`config.mk`:
```
export PLATFORM = asap7
export DESIGN_NAME = fp_align_pipe
export DESIGN_NICKNAME = d
export VERILOG_FILES = /design/src/rtl/fp_pkg.sv /design/src/rtl/fp_sticky_shift.sv /design/src/rtl/fp_align_pipe.sv
export SDC_FILE = /design/constraint.sdc
export NUM_CORES = 1
export LEC_CHECK = 0
export BUFFER_PORTS_ARGS = -buffer_cell BUFx4_ASAP7_75t_R
export CAP_MARGIN = 20
export CORE_MARGIN = 1
export CORE_UTILIZATION = 51
export CORNER = WC
export DETAILED_ROUTE_END_ITERATION = 16
export PLACE_DENSITY = 0.75
export SYNTH_ARGS = -nofsm -noshare
export SYNTH_HDL_FRONTEND = slang
export SYNTH_SLANG_ARGS = --single-unit
```
`constraint.sdc`:
```
# times in ps, capacitances in fF
create_clock -name clock -period 2220 [get_ports clock]
set_input_delay 444 -clock clock [delete_from_list [all_inputs] [get_ports clock]]
set_output_delay 444 -clock clock [all_outputs]
set_load 1 [all_outputs]
```
`src/rtl/fp_pkg.sv`:
```
// Shared floating-point types and constants for the adder datapath.
package fp_pkg;

    localparam int unsigned EXP_W_DEF = 8;
    localparam int unsigned MAN_W_DEF = 23;
    localparam int unsigned GRS_W     = 3;

    // Bit positions inside the two-bit special-operand flag.
    localparam int unsigned SPC_INF = 0;
    localparam int unsigned SPC_NAN = 1;

    // Packed operand at the default width: {sign, exp, frac}.
    typedef struct packed {
        logic                 sign;
        logic [EXP_W_DEF-1:0] exp;
        logic [MAN_W_DEF-1:0] frac;
    } fp_t;

    // Unpacked view: hidden bit restored, subnormal exponent forced to 1.
    typedef struct packed {
        logic                 sign;
        logic                 hidden;
        logic [EXP_W_DEF-1:0] eff_exp;
        logic [MAN_W_DEF-1:0] frac;
    } fp_unp_t;

endpackage

```
`src/rtl/fp_sticky_shift.sv`:
```
// Right shift with sticky OR of the shifted-out bits; saturates for large shifts.
module fp_sticky_shift
    import fp_pkg::*;
#(
    parameter int unsigned SIG_W = MAN_W_DEF + 1 + GRS_W,
    parameter int unsigned SH_W  = 5
) (
    input  logic [SIG_W-1:0] x,
    input  logic [SH_W-1:0]  sh,
    output logic [SIG_W-1:0] y_c
);

    logic [SIG_W-1:0] mask_c;
    logic             sticky_c;

    // Shift, then fold everything that fell off the bottom into bit 0.
    always_comb begin
        mask_c   = '0;
        sticky_c = 1'b0;
        y_c      = '0;
        if (32'(sh) >= SIG_W) begin
            y_c = {{(SIG_W-1){1'b0}}, |x};
        end else begin
            mask_c   = ~({SIG_W{1'b1}} << sh);
            sticky_c = |(x & mask_c);
            y_c      = (x >> sh) | {{(SIG_W-1){1'b0}}, sticky_c};
        end
    end

endmodule

```
`src/rtl/fp_align_pipe.sv`:
```
// Two-stage valid/ready exponent alignment for the floating-point adder.
module fp_align_pipe
    import fp_pkg::*;
#(
    parameter int unsigned EXP_W = EXP_W_DEF,
    parameter int unsigned MAN_W = MAN_W_DEF
) (
    input  logic                     clock,
    input  logic                     reset,
    input  logic [EXP_W+MAN_W:0]     a_in,
    input  logic [EXP_W+MAN_W:0]     b_in,
    input  logic                     valid_in,
    output logic                     ready_in,
    output logic                     valid_out,
    input  logic                     ready_out,
    output logic                     sign_big,
    output logic                     sign_small,
    output logic [EXP_W-1:0]         exp_out,
    output logic [MAN_W+GRS_W:0]     sig_big,
    output logic [MAN_W+GRS_W:0]     sig_small,
    output logic                     swapped,
    output logic [1:0]               special
);

    localparam int unsigned SIG_W = MAN_W + 1 + GRS_W;
    localparam int unsigned SH_W  = $clog2(SIG_W + 1);

    typedef struct packed {
        logic             sign;
        logic [EXP_W-1:0] exp;
        logic [MAN_W-1:0] frac;
    } op_t;

    op_t              a_op_c, b_op_c;
    logic             a_hid_c, b_hid_c;
    logic [EXP_W-1:0] a_eff_c, b_eff_c, d_c;
    logic             swap_c;
    logic             sign_big_c, sign_small_c;
    logic [EXP_W-1:0] exp_big_c;
    logic [SIG_W-1:0] sig_big_c, sig_small_c;
    logic [SH_W-1:0]  sh_c;
    logic [1:0]       special_c;
    logic             s2_adv_c, s1_adv_c;
    logic [SIG_W-1:0] shifted_c;

    logic             s1_valid;
    logic             s1_sign_big, s1_sign_small, s1_swapped;
    logic [EXP_W-1:0] s1_exp;
    logic [SIG_W-1:0] s1_sig_big, s1_sig_small;
    logic [SH_W-1:0]  s1_sh;
    logic [1:0]       s1_special;

    // Unpack both operands, order them by effective exponent, saturate the distance.
    always_comb begin
        a_op_c       = a_in;
        b_op_c       = b_in;
        a_hid_c      = |a_op_c.exp;
        b_hid_c      = |b_op_c.exp;
        a_eff_c      = a_hid_c ? a_op_c.exp : EXP_W'(1);
        b_eff_c      = b_hid_c ? b_op_c.exp : EXP_W'(1);
        swap_c       = (b_eff_c > a_eff_c);
        sign_big_c   = swap_c ? b_op_c.sign : a_op_c.sign;
        sign_small_c = swap_c ? a_op_c.sign : b_op_c.sign;
        exp_big_c    = swap_c ? b_eff_c : a_eff_c;
        d_c          = swap_c ? (b_eff_c - a_eff_c) : (a_eff_c - b_eff_c);
        sig_big_c    = swap_c ? {b_hid_c, b_op_c.frac, {GRS_W{1'b0}}}
                              : {a_hid_c, a_op_c.frac, {GRS_W{1'b0}}};
        sig_small_c  = swap_c ? {a_hid_c, a_op_c.frac, {GRS_W{1'b0}}}
                              : {b_hid_c, b_op_c.frac, {GRS_W{1'b0}}};
        sh_c         = (32'(d_c) >= SIG_W) ? SH_W'(SIG_W) : SH_W'(d_c);
        special_c    = 2'b00;
        special_c[SPC_INF] = (&a_op_c.exp && !(|a_op_c.frac)) ||
                             (&b_op_c.exp && !(|b_op_c.frac));
        special_c[SPC_NAN] = (&a_op_c.exp && (|a_op_c.frac)) ||
                             (&b_op_c.exp && (|b_op_c.frac));
    end

    // A stage moves when the stage after it is empty or draining.
    assign s2_adv_c = !valid_out || ready_out;
    assign s1_adv_c = !s1_valid || s2_adv_c;
    assign ready_in = s1_adv_c;

    // Stage 1: capture the ordered, unpacked operand pair.
    always_ff @(posedge clock) begin
        if (reset) begin
            s1_valid      <= 1'b0;
            s1_sign_big   <= 1'b0;
            s1_sign_small <= 1'b0;
            s1_swapped    <= 1'b0;
            s1_exp        <= '0;
            s1_sig_big    <= '0;
            s1_sig_small  <= '0;
            s1_sh         <= '0;
            s1_special    <= 2'b00;
        end else if (s1_adv_c) begin
            s1_valid <= valid_in;
            if (valid_in) begin
                s1_sign_big   <= sign_big_c;
                s1_sign_small <= sign_small_c;
                s1_swapped    <= swap_c;
                s1_exp        <= exp_big_c;
                s1_sig_big    <= sig_big_c;
                s1_sig_small  <= sig_small_c;
                s1_sh         <= sh_c;
                s1_special    <= special_c;
            end
        end
    end

    fp_sticky_shift #(
        .SIG_W (SIG_W),
        .SH_W  (SH_W)
    ) u_shift (
        .x   (s1_sig_small),
        .sh  (s1_sh),
        .y_c (shifted_c)
    );

    // Stage 2: capture the aligned small significand; doubles as the output register.
    always_ff @(posedge clock) begin
        if (reset) begin
            valid_out  <= 1'b0;
            sign_big   <= 1'b0;
            sign_small <= 1'b0;
            exp_out    <= '0;
            sig_big    <= '0;
            sig_small  <= '0;
            swapped    <= 1'b0;
            special    <= 2'b00;
        end else if (s2_adv_c) begin
            valid_out <= s1_valid;
            if (s1_valid) begin
                sign_big   <= s1_sign_big;
                sign_small <= s1_sign_small;
                exp_out    <= s1_exp;
                sig_big    <= s1_sig_big;
                sig_small  <= shifted_c;
                swapped    <= s1_swapped;
                special    <= s1_special;
            end
        end
    end

endmodule

```
`asap7_excerpts/config.mk`:
```
# Some lines of asap7/config.mk
# The design's config.mk overrides what is set with ?=.
export DONT_USE_CELLS          = *x1p*_ASAP7* *xp*_ASAP7*
export DONT_USE_CELLS          += SDF* ICG*
export IO_PLACER_H             ?= M4
export IO_PLACER_V             ?= M5
export MIN_ROUTING_LAYER       ?= M2
export MIN_CLK_ROUTING_LAYER   ?= M4
export MAX_ROUTING_LAYER       ?= M7
```
`asap7_excerpts/tech.lef`:
```
# Some lines of asap7/lef/asap7_tech_1x_201209.lef
LAYER M1
  TYPE ROUTING ;
  DIRECTION VERTICAL ;
  PITCH 0.036 ;
  WIDTH 0.018 ;
END M1
LAYER M2
  TYPE ROUTING ;
  DIRECTION HORIZONTAL ;
  WIDTH 0.018 ;
  PITCH 0.045 0.036 ;
END M2
LAYER M3
  TYPE ROUTING ;
  DIRECTION VERTICAL ;
  PITCH 0.036 ;
  WIDTH 0.018 ;
END M3
LAYER M4
  TYPE ROUTING ;
  DIRECTION HORIZONTAL ;
  PITCH 0.048 ;
  WIDTH 0.024 ;
END M4
LAYER M5
  TYPE ROUTING ;
  DIRECTION VERTICAL ;
  PITCH 0.048 ;
  WIDTH 0.024 ;
END M5
LAYER M6
  TYPE ROUTING ;
  DIRECTION HORIZONTAL ;
  PITCH 0.064 ;
  WIDTH 0.032 ;
END M6
LAYER M7
  TYPE ROUTING ;
  DIRECTION VERTICAL ;
  PITCH 0.064 ;
  WIDTH 0.032 ;
  TYPE ROUTING ;
  DIRECTION VERTICAL ;
END M7
# Some lines of asap7/lef/asap7sc7p5t_28_R_1x_220121a.lef
SITE asap7sc7p5t
  CLASS CORE ;
  SIZE 0.054 BY 0.270 ;
END asap7sc7p5t
```
`asap7_excerpts/setRC.tcl`:
```
# Some lines of asap7/setRC.tcl
# kohm/um and fF/um, for estimates until the routed wires are extracted.
set_layer_rc -layer M2 -resistance 4.62311E-02 -capacitance 1.84542E-01
set_layer_rc -layer M3 -resistance 3.63251E-02 -capacitance 1.53955E-01
set_layer_rc -layer M4 -resistance 2.03083E-02 -capacitance 1.89434E-01
set_layer_rc -layer M5 -resistance 1.93005E-02 -capacitance 1.71593E-01
set_layer_rc -layer M6 -resistance 1.18619E-02 -capacitance 1.76146E-01
set_layer_rc -layer M7 -resistance 1.25311E-02 -capacitance 1.47030E-01
set_wire_rc -signal -resistance 3.23151E-02 -capacitance 1.73323E-01
set_wire_rc -clock -resistance 5.13971E-02 -capacitance 1.44549E-01
```
`asap7_excerpts/cells.lib`:
```
/* Excerpt of the cell library that the flow read, with its values unchanged. Cells: for some kinds
   of gate, the type with the most total area after synthesis of the first run. It also covers part
   of the worst setup path after layout of the first run. Some of that path's arcs have their delay
   table, with only the index points near the path's slews and loads. Where several tables fit an
   arc's edges, the slowest sets its delay; tables that set no delay on this path are left out.
   Further tables are examples, with their first few index points only. Units and nominal
   conditions, the same in each file, are given once. Everything else is left out. */
/* asap7/lib/NLDM/asap7sc7p5t_AO_RVT_SS_nldm_211120.lib.gz */
library (asap7sc7p5t_AO_RVT_SS_nldm_211120) {
  delay_model : table_lookup;
  capacitive_load_unit (1,ff);
  leakage_power_unit : "1pW";
  time_unit : "1ps";
  voltage_unit : "1V";
  nom_temperature : 100;
  nom_voltage : 0.63;
  operating_conditions (PVT_0P63V_100C) {
    process : 1;
    temperature : 100;
    voltage : 0.63;
  }
  lu_table_template (delay_template_7x7_x1) {
    variable_1 : input_net_transition;
    variable_2 : total_output_net_capacitance;
  }
  cell (AO21x1_ASAP7_75t_R) {
    area : 0.08748;
    leakage_power () {
      value : 1595.57;
    }
    pin (Y) {
      direction : output;
      function : "(A1 * A2) + (B)";
      max_capacitance : 46.08;
      timing () {
        related_pin : "A2";
        timing_sense : positive_unate;
        timing_type : combinational;
        cell_fall (delay_template_7x7_x1) {
          index_1 ("40, 80, 160, 320");
          index_2 ("0.72, 1.44, 2.88");
          values ( \
            "38.4522, 42.9665, 50.8931", \
            "46.2973, 51.1757, 59.4184", \
            "57.0604, 62.2124, 70.5925", \
            "71.4606, 76.9944, 85.8811" \
          );
        }
      }
    }
    pin (A1) {
      direction : input;
      capacitance : 0.514506;
    }
    pin (A2) {
      direction : input;
      capacitance : 0.528252;
    }
    pin (B) {
      direction : input;
      capacitance : 0.529141;
    }
  }
}
/* asap7/lib/NLDM/asap7sc7p5t_INVBUF_RVT_SS_nldm_220122.lib.gz */
library (asap7sc7p5t_INVBUF_RVT_SS_nldm_211120) {
  lu_table_template (delay_template_7x7_x1) {
    variable_1 : input_net_transition;
    variable_2 : total_output_net_capacitance;
  }
  cell (BUFx2_ASAP7_75t_R) {
    area : 0.0729;
    leakage_power () {
      value : 1885.9;
    }
    pin (Y) {
      direction : output;
      function : "A";
      max_capacitance : 92.16;
      timing () {
        related_pin : "A";
        timing_sense : positive_unate;
        timing_type : combinational;
        cell_rise (delay_template_7x7_x1) {
          index_1 ("40, 80, 160");
          index_2 ("23.04, 46.08");
          values ( \
            "107.291, 181.112", \
            "117.768, 191.583", \
            "132.318, 205.994" \
          );
        }
      }
    }
    pin (A) {
      direction : input;
      capacitance : 0.5065;
    }
  }
  cell (INVx1_ASAP7_75t_R) {
    area : 0.04374;
    pin (Y) {
      direction : output;
      function : "!A";
      max_capacitance : 46.08;
      timing () {
        related_pin : "A";
        timing_sense : negative_unate;
        timing_type : combinational;
        cell_fall (delay_template_7x7_x1) {
          index_1 ("80, 160");
          index_2 ("0.72, 1.44");
          values ( \
            "24.2246, 32.2549", \
            "32.7812, 43.8698" \
          );
        }
      }
    }
    pin (A) {
      direction : input;
      capacitance : 0.578766;
    }
  }
}
/* asap7/lib/NLDM/asap7sc7p5t_OA_RVT_SS_nldm_211120.lib.gz */
library (asap7sc7p5t_OA_RVT_SS_nldm_211120) {
  lu_table_template (delay_template_7x7_x1) {
    variable_1 : input_net_transition;
    variable_2 : total_output_net_capacitance;
  }
  power_lut_template (power_template_7x7_x1) {
    variable_1 : input_transition_time;
    variable_2 : total_output_net_capacitance;
  }
  cell (OA211x2_ASAP7_75t_R) {
    area : 0.11664;
    leakage_power () {
      value : 2244.72;
    }
    pin (Y) {
      direction : output;
      function : "(A1 * B * C) + (A2 * B * C)";
      max_capacitance : 92.16;
      internal_power () {
        related_pin : "C";
        when : "(!A1 * A2 * B)";
        rise_power (power_template_7x7_x1) {
          index_1 ("5, 10");
          index_2 ("1.44, 2.88, 5.76");
          values ( \
            "0.144204, 0.147983, 0.153356", \
            "0.143526, 0.147316, 0.152739" \
          );
        }
      }
    }
    pin (A1) {
      direction : input;
      capacitance : 0.452518;
    }
    pin (A2) {
      direction : input;
      capacitance : 0.481403;
    }
    pin (B) {
      direction : input;
      capacitance : 0.364942;
    }
    pin (C) {
      direction : input;
      capacitance : 0.375156;
    }
  }
  cell (OA21x2_ASAP7_75t_R) {
    area : 0.10206;
    pin (Y) {
      direction : output;
      function : "(A1 * B) + (A2 * B)";
      max_capacitance : 92.16;
      timing () {
        related_pin : "A1";
        timing_sense : positive_unate;
        timing_type : combinational;
        cell_fall (delay_template_7x7_x1) {
          index_1 ("40, 80, 160");
          index_2 ("2.88, 5.76");
          values ( \
            "49.9064, 58.593", \
            "57.9114, 66.7817", \
            "69.3167, 78.7831" \
          );
        }
      }
    }
    pin (A1) {
      direction : input;
      capacitance : 0.513005;
    }
    pin (A2) {
      direction : input;
      capacitance : 0.542924;
    }
    pin (B) {
      direction : input;
      capacitance : 0.531608;
    }
  }
}
/* asap7/lib/NLDM/asap7sc7p5t_SEQ_RVT_SS_nldm_220123.lib */
library (asap7sc7p5t_SEQ_RVT_SS_nldm_220123) {
  power_lut_template (passive_power_template_7x1) {
    variable_1 : input_transition_time;
  }
  cell (DFFHQNx1_ASAP7_75t_R) {
    area : 0.2916;
    leakage_power () {
      value : 3148.24;
    }
    pin (QN) {
      direction : output;
      function : "IQN";
      max_capacitance : 46.08;
    }
    pin (CLK) {
      direction : input;
      capacitance : 0.446638;
      internal_power () {
        when : "(!D * !QN)";
        fall_power (passive_power_template_7x1) {
          index_1 ("5, 10");
          values ( \
            "0.451302, 0.449199" \
          );
        }
      }
    }
    pin (D) {
      direction : input;
      capacitance : 0.524726;
    }
    ff (IQN,IQNN) {
      clocked_on : "CLK";
      next_state : "!D";
    }
  }
}
/* asap7/lib/NLDM/asap7sc7p5t_SIMPLE_RVT_SS_nldm_211120.lib.gz */
library (asap7sc7p5t_SIMPLE_RVT_SS_nldm_211120) {
  lu_table_template (delay_template_7x7_x1) {
    variable_1 : input_net_transition;
    variable_2 : total_output_net_capacitance;
  }
  cell (AND2x2_ASAP7_75t_R) {
    area : 0.08748;
    pin (Y) {
      direction : output;
      function : "(A * B)";
      max_capacitance : 92.16;
      timing () {
        related_pin : "B";
        timing_sense : positive_unate;
        timing_type : combinational;
        cell_fall (delay_template_7x7_x1) {
          index_1 ("20, 40");
          index_2 ("1.44, 2.88");
          values ( \
            "33.7086, 38.4094", \
            "40.9098, 45.5245" \
          );
        }
      }
    }
    pin (A) {
      direction : input;
      capacitance : 0.447496;
    }
    pin (B) {
      direction : input;
      capacitance : 0.490388;
    }
  }
  cell (FAx1_ASAP7_75t_R) {
    area : 0.20412;
    pin (CON) {
      direction : output;
      function : "(!A * !B) + (!A * !CI) + (!B * !CI)";
      max_capacitance : 46.08;
      timing () {
        related_pin : "CI";
        timing_sense : negative_unate;
        timing_type : combinational;
        when : "(!A * B)";
        cell_rise (delay_template_7x7_x1) {
          index_1 ("10, 20");
          index_2 ("1.44, 2.88, 5.76");
          values ( \
            "38.8267, 57.3897, 94.336", \
            "41.5366, 60.1928, 97.097" \
          );
        }
      }
    }
    pin (SN) {
      direction : output;
      function : "(A * B * !CI) + (A * !B * CI) + (!A * B * CI) + (!A * !B * !CI)";
      max_capacitance : 46.08;
    }
    pin (A) {
      direction : input;
      capacitance : 1.68142;
    }
    pin (B) {
      direction : input;
      capacitance : 1.83977;
    }
    pin (CI) {
      direction : input;
      capacitance : 1.3961;
    }
  }
  cell (NAND2x1_ASAP7_75t_R) {
    area : 0.08748;
    leakage_power () {
      value : 1019.9;
    }
    pin (Y) {
      direction : output;
      function : "(!A) + (!B)";
      max_capacitance : 46.08;
    }
    pin (A) {
      direction : input;
      capacitance : 0.924899;
    }
    pin (B) {
      direction : input;
      capacitance : 0.924444;
    }
  }
  cell (NAND3x1_ASAP7_75t_R) {
    area : 0.16038;
    pin (Y) {
      direction : output;
      function : "(!A) + (!B) + (!C)";
      max_capacitance : 46.08;
      timing () {
        related_pin : "B";
        timing_sense : negative_unate;
        timing_type : combinational;
        cell_rise (delay_template_7x7_x1) {
          index_1 ("20, 40, 80, 160");
          index_2 ("0.72, 1.44");
          values ( \
            "22.8095, 27.6863", \
            "29.8894, 35.0387", \
            "40.4237, 47.2895", \
            "55.1163, 64.6572" \
          );
        }
      }
    }
    pin (A) {
      direction : input;
      capacitance : 1.2053;
    }
    pin (B) {
      direction : input;
      capacitance : 1.17111;
    }
    pin (C) {
      direction : input;
      capacitance : 1.11928;
    }
  }
}
```
## Use of the excerpt's cells after synthesis of the first run

Instances and area:

| library cell | count | area (um2) |
|---|---|---|
| DFFHQNx1 | 132 | 38.491 |
| OA211x2 | 131 | 15.280 |
| AO21x1 | 126 | 11.022 |
| NAND2x1 | 122 | 10.673 |
| BUFx2 | 130 | 9.477 |
| INVx1 | 117 | 5.118 |
| AND2x2 | 58 | 5.074 |
| OA21x2 | 46 | 4.695 |
| NAND3x1 | 3 | 0.481 |
| FAx1 | 2 | 0.408 |
| other types (33) | 341 | 37.544 |
| total | 1,208 | 138.262 |

## Slew, load and delay along the final worst setup path of the first run

Extracted parasitics: loads include the wires, and delays are computed at the effective capacitance, not at the whole load.

- Kind: input port to flip-flop
- Arrival at the input port: 444.0 ps

Arc by arc:

| library cell | timing arc | edge in and out | wire delay to the input (ps) | input transition (ps) | fanout | load (fF) | arc delay (ps) |
|---|---|---|---|---|---|---|---|
| BUFx4 | A to Y | fall to fall | 0.1 | 0.2 | 9 | 7.52 | 45.9 |
| OR5x1 | E to Y | fall to fall | 0.6 | 33.4 | 3 | 2.26 | 89.2 |
| OA21x2 | A1 to Y | fall to fall | 0.1 | 43.3 | 6 | 4.85 | 56.4 |
| AND2x2 | B to Y | fall to fall | 0.1 | 36.2 | 1 | 1.49 | 39.7 |
| FAx1 | CI to CON | fall to rise | 0.1 | 16.4 | 3 | 2.46 | 53.7 |
| INVx1 | A to Y | rise to fall | 0.2 | 101.9 | 1 | 0.95 | 29.4 |
| MAJx2 | C to Y | fall to fall | 0.1 | 31.9 | 2 | 1.58 | 49.2 |
| AO221x1 | B2 to Y | fall to fall | 0.2 | 19.8 | 5 | 3.93 | 65.6 |
| NAND3x1 | B to Y | fall to rise | 0.3 | 52.2 | 2 | 1.14 | 36.4 |
| BUFx2 | A to Y | rise to rise | 0.1 | 42.6 | 39 | 25.75 | 110.2 |
| NAND2x1 | A to Y | rise to fall | 2.4 | 204.1 | 4 | 2.76 | 51.3 |
| BUFx3 | A to Y | fall to fall | 0.2 | 59.3 | 54 | 37.17 | 92.9 |
| AO21x1 | A2 to Y | fall to fall | 22.4 | 159.8 | 1 | 0.81 | 57.6 |
| OA211x2 | A2 to Y | fall to fall | 0.1 | 20.1 | 1 | 0.58 | 48.9 |

- Arrival time: 1,297.2 ps
- Required time: 2,325.6 ps
- Setup slack: 1,028.4 ps

==> results of run 1 <==
layout by cell type (no fill, tap or decap), drive strengths merged, types with 6 or more instances in the layout:
cell type	instances
BUF	168
DFFHQN	132
OR2	15
OA21	46
AO22	19
AO21	126
AND4	10
OA211	131
XOR2	6
XNOR2	9
MAJ	11
AND3	70
OR5	8
AND2	58
INV	124
OR4	14
OAI21	10
AO221	10
AOI21	11
NOR2	12
NAND2	122
OR3	27
power by group:
part	internal [uW]	switching [uW]
combinational	26.5	24.5
sequential	60.9	3.28
clock	36.9	26.1
through the flow:
| stage | total power, uW | instance area [um2] | utilization | hold WS, ps | cells |
|---|---|---|---|---|---|
| floorplan | 112 | 138 | - | 82.5 | 1210 |
| global placement | 118 | 141 | 0.529 | 85.5 | 1279 |
| detailed placement | 118 | 141 | 0.529 | 86.6 | 1279 |
| CTS | 180 | 147 | 0.554 | 86.7 | 1311 |
| global route | 184 | 147 | 0.554 | 93.4 | 1311 |
| finish | 180 | 147 | 0.554 | 85.9 | 1311 |
worst max path at each step:
stage                     depth (start not counted)      from  slack, ps             to
after floorplan                                  15  b_in[28]       1066      s1_exp[3]
after global placement                           14  b_in[24]        942  s1_sig_big[3]
after detailed placement                         14  b_in[24]        929  s1_sig_big[8]
after CTS                                        14  b_in[24]       1046  s1_sig_big[5]
after global routing                             14  b_in[24]       1006      s1_exp[2]
final                                            14  b_in[24]       1028      s1_exp[2]
logic make-up after synthesis:
logic type / share of synthesized area
buf+inv: 0.152
other cells: 0.000316
simple gates: 0.227
flops: 0.278
compound gates: 0.311
xor+xnor: 0.0175
fa+ha+maj: 0.0134
registers in the layout (all words and copies together) (netlist names):
| signal | count |
|---|---|
| s1_sign_small | 1 |
| sig_small | 27 |
| s1_sig_big | 24 |
| s1_valid | 1 |
| exp_out | 8 |
| valid_out | 1 |
| special | 2 |
| s1_exp | 8 |
| s1_sh | 5 |
| s1_swapped | 1 |
| sig_big | 24 |
| s1_sign_big | 1 |
| swapped | 1 |
| s1_special | 2 |
| sign_small | 1 |
| s1_sig_small | 24 |
| sign_big | 1 |
layer usage:
metal	vias up	part of all wire
M1	4056	-
M2	5666	0.37
M3	762	0.47
M4	123	0.11
M5	0	0.046
M6	0	0
M7	-	0
critical path: stages:
cell,delay [ps]
BUFx4,46
OR5x1,89
OA21x2,56
AND2x2,40
FAx1,54
INVx1,29
MAJx2,49
AO221x1,66
NAND3x1,36
BUFx2,110
NAND2x1,51
BUFx3,93
AO21x1,58
OA211x2,49
final cells by class:
class | count | area, um2
timing repair buffer | 147 | 14.7
inverter | 117 | 5.15
multi-input combinational | 760 | 78.8
clock buffer | 21 | 4.56
tap | 120 | 3.50
fill | 1394 | 118
sequential | 132 | 38.5
clock inverter | 11 | 2.10
tie | 3 | 0.131
==> flow_metrics.py, run 1 <==
metrics = {
    "outcome": {
        "status": "finished, final reports clean",
    },
    "synth": {
        "syn_area_per_cell_um2": 0.114,
        "synthTopCellsByCount": "DFFHQNx1 (132), OA211x2 (131), BUFx2 (130)",
        "synth-seq-cells": 132,
        "synth.most_common_cell": "DFFHQNx1",
        "syn_inst": 1208,
        "ys_seq_area_frac": 0.278,
        "netlist_area_um2": 138,
        "yosys-top-cells-area": "DFFHQNx1 (28%), OA211x2 (11%), AO21x1 (8.0%)",
        "yosys_warnings": 1,
        "ys_async_sr_fraction": 0,
        "yosys.area.top_type_share": 0.278,
        "ys.flop_type": "DFFHQNx1",
        "yosysTopAreaCell": "DFFHQNx1",
        "synthDistinctLibCells": 43,
    },
    "cts": {
        "cts_hold_buffers": 0,
        "cts_tree": "done",
        "htreeDepth": 4,
        "cts_resized": 0,
        "clk_path_buf_depth": 2,
        "cts_sinks": 132,
        "post-cts-setup-buffers": 0,
        "clkLatencyLatePin_ps": 124,
        "cts_buffers": 17,
        "clockRootBuffer": "BUFx4",
        "path_clk_slew_ps": 24,
    },
    "global_routing": {
        "grtUsageTotal": 0.110,
        "grt_busiest_layer": "M2",
        "grt_max_degree": 101,
        "grt_pass1_vias": 9219,
        "grt_use_m4": 0.0300,
        "grtUsagem3": 0.212,
        "grt_pass1_wl_um": 4870,
        "grt_util_m2": 0.259,
        "gr-total-overflow": 0,
    },
    "timing": {
        "setup_tns_ps": 0,
        "slew_headroom": 0.244,
        "grt_setup_unrepaired": "no",
        "finClkSkew_ps": 8.01,
        "finalHoldViolCount": 0,
        "worstMarginPinSlew_ps": 242,
        "setup_viol": 0,
        "min_period_ps": 1192,
        "fmax_mhz": 839,
        "fin_ws_ps": 1028,
        "maxSlewViolCount": 0,
        "finalCritPeriodShare": 0.537,
    },
    "hold_path": {
        "hp-start": "sig_small[0]",
        "hold_path_class": "register to register",
        "worstHoldPathCells": 1,
        "min_to": "sig_small[0]",
    },
    "worst_setup_path": {
        "reg2reg_slack_ps": 1532,
        "crit_type": "input pin to register",
        "r2r-end": "sig_small[10]",
        "reg2reg_from": "s1_sh[0]",
        "start_kind": "input pin",
        "crit_path_max_fanout": 54,
        "crit_arrival_ps": 1297,
        "ff2ff_path_depth": 10,
        "endpoint_kind": "register",
        "required_ps": 2326,
    },
    "routing": {
        "m2Wirelength_um": 1170,
        "first_iter_violations": 407,
        "first_pass_iters": 5,
        "wl_m3_um": 1510,
        "wl_per_cell_um": 2.43,
        "ant_nets": 0,
        "drcViolationCount": 0,
        "via_per_inst": 8.09,
        "wl_m4_um": 354,
        "vias": 10607,
        "wl_um": 3180,
    },
    "placed_design": {
        "gp_congestion": 0.601,
        "dp_slack_ps": 929,
        "hpwl_um": 2420,
        "io_buffers": 133,
    },
    "pwr": {
        "leakage_uw": 1.80,
        "p_per_area_nw_per_um2": 1220,
        "ir_drop_v": 0.000743,
    },
    "die": {
        "core_um2": 266,
        "die_h_um": 18.5,
        "rows": 60,
        "die_area_um2": 341,
        "ios": 137,
        "start_util": 0.520,
        "die_w_um": 18.5,
    },
    "finish": {
        "final_nets": 1248,
        "drive_gt1_frac": 0.397,
        "antenna_cells": 0,
        "area_delta_synth_final_pct": 6.65,
    },
    "run": {
        "drv_cap": 0,
    },
}
Note: power is estimated with default switching activity, not from simulation.
==> run 2, diff against run 1 <==
--- a/config.mk
+++ b/config.mk
@@ -11,7 +11,7 @@
 export CORE_UTILIZATION = 51
 export CORNER = WC
 export DETAILED_ROUTE_END_ITERATION = 16
-export PLACE_DENSITY = 0.75
+export PLACE_DENSITY = 0.78
 export SYNTH_ARGS = -nofsm -noshare
 export SYNTH_HDL_FRONTEND = slang
 export SYNTH_SLANG_ARGS = --single-unit
==> constraint.sdc (replaced) <==
# times in ps, capacitances in fF
create_clock -name clock -period 1020 [get_ports clock]
set_input_delay 204 -clock clock [delete_from_list [all_inputs] [get_ports clock]]
set_output_delay 204 -clock clock [all_outputs]
set_load 1 [all_outputs]
==> flow_metrics.py, run 2 (synthesized netlist as in run 1, its figures left out) <==
metrics = {
    "timing": {
        "setup_tns_ps": 0,
        "finalCritPeriodShare": 0.835,
        "fmax_mhz": 1170,
        "setup_viol": 0,
        "finClkSkew_ps": 8.19,
        "worstMarginPinSlew_ps": 256,
        "maxSlewViolCount": 0,
        "finalHoldViolCount": 0,
        "min_period_ps": 852,
        "fin_ws_ps": 168,
        "slew_headroom": 0.200,
        "grt_setup_unrepaired": "no",
    },
    "cts": {
        "cts_resized": 0,
        "path_clk_slew_ps": 25,
        "cts_buffers": 17,
        "htreeDepth": 4,
        "post-cts-setup-buffers": 0,
        "clockRootBuffer": "BUFx4",
        "cts_hold_buffers": 0,
        "cts_sinks": 132,
        "clk_path_buf_depth": 2,
        "clkLatencyLatePin_ps": 125,
        "cts_tree": "done",
    },
    "die": {
        "die_h_um": 18.5,
        "core_um2": 266,
        "ios": 137,
        "start_util": 0.520,
        "die_area_um2": 341,
        "die_w_um": 18.5,
        "rows": 60,
    },
    "global_routing": {
        "grt_pass1_wl_um": 4810,
        "grt_pass1_vias": 9057,
        "gr-total-overflow": 0,
        "grt_max_degree": 89,
        "grtUsageTotal": 0.108,
    },
    "hold_path": {
        "hp-start": "sig_small[0]",
        "hold_path_class": "register to register",
        "worstHoldPathCells": 1,
        "min_to": "sig_small[0]",
    },
    "pwr": {
        "p_per_area_nw_per_um2": 2650,
        "intPower_uw": 270,
        "leakage_uw": 1.81,
        "ir_drop_v": 0.00167,
        "p_switching_uw": 121,
        "p_sw_frac": 0.308,
        "clock_power_share": 0.358,
        "combPwrFrac": 0.285,
        "seqPwrFrac": 0.357,
    },
    "finish": {
        "area_delta_synth_final_pct": 7.33,
        "largest_reg_flops": 27,
        "final_core_util": 0.558,
        "regMostFlops": "sig_small",
        "final_nets": 1250,
        "drive_gt1_frac": 0.398,
        "antenna_cells": 0,
        "final_cell_mix": "BUFx4 (134), OA211x2 (131), DFFHQNx1 (131)",
        "layout.cells.non_filler": 1313,
        "layout_commonest_cell": "BUFx4",
    },
    "placed_design": {
        "gp_congestion": 0.615,
        "dp.cells": 1281,
        "io_buffers": 133,
        "hpwl_um": 2370,
        "dp_slack_ps": 56.7,
    },
    "routing": {
        "vias": 10554,
        "wl_um": 3150,
        "first_iter_violations": 372,
        "ant_nets": 0,
        "via_per_inst": 8.04,
        "drcViolationCount": 0,
        "first_pass_iters": 6,
        "wl_per_cell_um": 2.40,
    },
    "outcome": {
        "status": "finished, final reports clean",
    },
    "worst_setup_path": {
        "required_ps": 1114,
        "path_cells": "BUFx4, OR5x1, OA21x2, AND2x2, FAx1, INVx1, MAJx2, AO221x1, NAND3x1, BUFx3, AND3x1, AO21x1, OA211x2",
        "reg2reg_from": "s1_sh[0]",
        "crit_arrival_ps": 945,
        "cp_slowest_cell": "BUFx3",
        "critPathMaxStageDelay_ps": 103,
        "ff2ff_path_depth": 9,
        "start_kind": "input pin",
        "crit_path_max_fanout": 40,
        "r2r-end": "sig_small[8]",
        "crit_type": "input pin to register",
        "reg2reg_slack_ps": 371,
        "endpoint_kind": "register",
    },
    "run": {
        "drv_cap": 0,
    },
}
## run 2: metrics by stage
step / instance area [um2] / power [uW] / hold slack (ps)
3_3_place_gp: 141 / 255 / 85.7
4_1_cts: 148 / 393 / 87.3
5_1_grt: 148 / 403 / 90.7
3_5_place_dp: 141 / 255 / 87.2
6_report: 148 / 393 / 85.8
2_1_floorplan: 138 / 243 / 82.5
## run 2: worst max-delay path by stage
stage | startpoint | to | slack (ps) | depth (start not counted)
final | b_in[24] | s1_sig_small[4] | 168 | 13
after CTS | b_in[24] | s1_sig_small[16] | 179 | 13
after global placement | b_in[24] | s1_sig_small[16] | 68 | 13
after floorplan | b_in[28] | s1_exp[3] | 106 | 15
after detailed placement | b_in[24] | s1_sig_small[16] | 57 | 13
after global routing | b_in[24] | s1_sig_small[16] | 155 | 13
## run 2: routing by layer
| layer | up-vias | global-route usage | part of all wire | wire length, um |
|---|---|---|---|---|
| M1 | 4060 | - | - | - |
| M2 | 5519 | 0.257 | 0.37 | 1160 |
| M3 | 858 | 0.210 | 0.47 | 1480 |
| M4 | 115 | 0.0355 | 0.13 | 401 |
| M5 | 2 | 0.0280 | 0.034 | 108 |
| M6 | 0 | 0 | 0 | 0 |
| M7 | - | 0 | 0 | 0 |
## run 2: power groups by stage
stage                     sequential [uW]  combinational [uW]  clock, uW
after floorplan                       142                 101          0
after global placement                144                 110          0
after detailed placement              144                 111          0
after CTS                             140                 111        141
after global routing                  141                 117        145
final                                 140                 112        141
## run 2: area by class of cell
class / count / area [um2]
repair buffers: 149 / 15.0
fillers: 1378 / 118
flip-flops and latches: 132 / 38.5
well taps: 120 / 3.50
multi-input cells: 760 / 78.8
clock buffers: 20 / 4.45
inverters: 117 / 5.15
tie cells: 3 / 0.131
clock inverters: 12 / 2.92
## run 2: worst max-delay path, delay by kind of cell
kind | cells | cell delay [ps]
simple gates | 4 | 263
buf+inv | 3 | 178
compound gates | 4 | 185
fa+ha+maj | 2 | 101
==> run 3, diff against run 2 <==
==> constraint.sdc (replaced) <==
# times in ps, capacitances in fF
create_clock -name clock -period 730 [get_ports clock]
set_input_delay 146 -clock clock [delete_from_list [all_inputs] [get_ports clock]]
set_output_delay 146 -clock clock [all_outputs]
set_load 1 [all_outputs]
==> flow_metrics.py, run 3 (synthesized netlist as in run 1, its figures left out) <==
metrics = {
    "cts": {
        "cts_sinks": 132,
        "cts_buffers": 17,
        "clkLatencyLatePin_ps": 125,
        "path_clk_slew_ps": 26,
        "clk_path_buf_depth": 2,
        "clockRootBuffer": "BUFx4",
        "htreeDepth": 4,
        "cts_resized": 0,
        "post-cts-setup-buffers": 0,
        "cts_hold_buffers": 0,
        "cts_tree": "done",
    },
    "finish": {
        "multiInputGateArea_um2": 78.8,
        "regMostFlops": "sig_small",
        "final_cell_mix": "BUFx4 (134), OA211x2 (131), DFFHQNx1 (131)",
        "antenna_cells": 0,
        "layout.cells.non_filler": 1362,
        "stdcell_area_um2": 153,
        "fillers": 1369,
        "final_nets": 1299,
        "area_delta_synth_final_pct": 10.7,
        "largest_reg_flops": 27,
        "layout_commonest_cell": "BUFx4",
        "drive_gt1_frac": 0.422,
        "ff_latch_area_um2": 38.5,
    },
    "timing": {
        "fmax_mhz": 1480,
        "setup_viol": 0,
        "finClkSkew_ps": 8.97,
        "setup_tns_ps": 0,
        "grt_setup_unrepaired": "no",
        "slew_headroom": 0.269,
        "finalCritPeriodShare": 0.923,
        "worstMarginPinSlew_ps": 234,
        "maxSlewViolCount": 0,
        "min_period_ps": 674,
        "finalHoldViolCount": 0,
    },
    "pwr": {
        "combPwrFrac": 0.293,
        "seqPwrFrac": 0.353,
        "p_per_area_nw_per_um2": 3630,
        "p_switching_uw": 174,
        "leakage_uw": 1.88,
        "ir_drop_v": 0.00257,
        "clock_power_share": 0.354,
        "intPower_uw": 379,
        "p_sw_frac": 0.313,
    },
    "placed_design": {
        "gp_congestion": 0.616,
        "hpwl_um": 2440,
        "dp.cells": 1330,
        "dpl_cell_area_um2": 145,
        "io_buffers": 133,
    },
    "hold_path": {
        "hold_path_class": "input pin to register",
    },
    "run": {
        "drv_cap": 0,
    },
    "global_routing": {
        "grtUsageTotal": 0.111,
        "gr-total-overflow": 0,
        "grt_pass1_wl_um": 4930,
        "grt_max_degree": 80,
        "grt_pass1_vias": 9653,
    },
    "worst_setup_path": {
        "critPathMaxStageDelay_ps": 78,
        "crit_path_max_fanout": 51,
        "crit_arrival_ps": 780,
        "crit_type": "input pin to register",
        "cp_top_family": "simple AND/OR/NAND/NOR gates",
        "cp_slowest_cell": "OR5x1",
        "required_ps": 836,
        "start_kind": "input pin",
        "path_cells": "BUFx4, OR5x1, OA21x2, AND2x4, FAx1, INVx1, MAJx2, AO221x1, NAND3x1, NAND2x1, BUFx5, AO21x1, OA211x2",
        "path_buf_inv": 3,
        "endpoint_kind": "register",
    },
    "routing": {
        "first_pass_iters": 4,
        "first_iter_violations": 346,
        "drcViolationCount": 0,
        "wl_m3_um": 1540,
        "vias": 10832,
        "m2Wirelength_um": 1140,
        "wl_m4_um": 391,
        "wl_um": 3190,
        "highest_layer": "M6",
        "wl_per_cell_um": 2.34,
        "via_per_inst": 7.95,
        "ant_nets": 0,
    },
    "die": {
        "die_w_um": 18.5,
        "die_area_um2": 341,
        "rows": 60,
        "ios": 137,
        "start_util": 0.520,
        "die_h_um": 18.5,
        "core_um2": 266,
    },
    "outcome": {
        "status": "finished, final reports clean",
    },
}
==> run 3: cell count changes in the layout (fill, tap and decap cells not counted), moves of 2 or more <==
cell and change:
CKINVDCx6p67 -2, BUFx3 +5, BUFx2 +37, BUFx6f +4
CKINVDCx8 +4, CKINVDCx5p33 +2, BUFx5 +3
==> run 3: stage by stage <==
stage | setup slack [ps] | total power [uW] | hold slack [ps] | utilization
5_1_grt | 38.1 | 569 | 58.1 | 0.575
4_1_cts | 60.8 | 554 | 63.4 | 0.575
6_report | 56.5 | 555 | 65.1 | 0.575
2_1_floorplan | -86.0 | 340 | 82.5 | -
3_5_place_dp | -62.5 | 362 | 86.4 | 0.546
3_3_place_gp | -57.9 | 361 | 85.7 | 0.546
==> run 3: power groups by stage <==
stage / Sequential, uW / Clock [uW] / Combinational (uW)
floorplan: 198 / 0 / 142
global placement: 201 / 0 / 160
detailed placement: 201 / 0 / 161
CTS: 196 / 197 / 161
global route: 196 / 203 / 169
finish: 196 / 197 / 163
==> run 3: layout make-up <==
class | instances | area share
Multi-Input combinational cell | 760 | 0.515
Timing Repair Buffer | 198 | 0.124
Tie cell | 3 | 0.000858
Inverter | 117 | 0.0336
Clock inverter | 13 | 0.0235
Sequential cell | 132 | 0.252
Tap cell | 120 | 0.0229
Clock buffer | 19 | 0.0277
==> run 3: path summary, 6_finish.rpt <==
| check | from | to | slack (ps) | cells after the start |
|---|---|---|---|---|
| min | reset | s1_valid | 65 | 2 |
| min reg2reg | sig_small[0] | sig_small[0] | 87 | 1 |
| max reg2reg | s1_sh[1] | sig_small[2] | 159 | 8 |
| max | b_in[24] | s1_sig_small[25] | 56 | 13 |
==> run 3: routing by layer <==
| layer | up-vias | global-route usage |
|---|---|---|
| M1 | 4158 | - |
| M2 | 5724 | 0.258 |
| M3 | 831 | 0.221 |
| M4 | 117 | 0.0301 |
| M5 | 2 | 0.0302 |
| M6 | 0 | 0 |
| M7 | - | 0 |
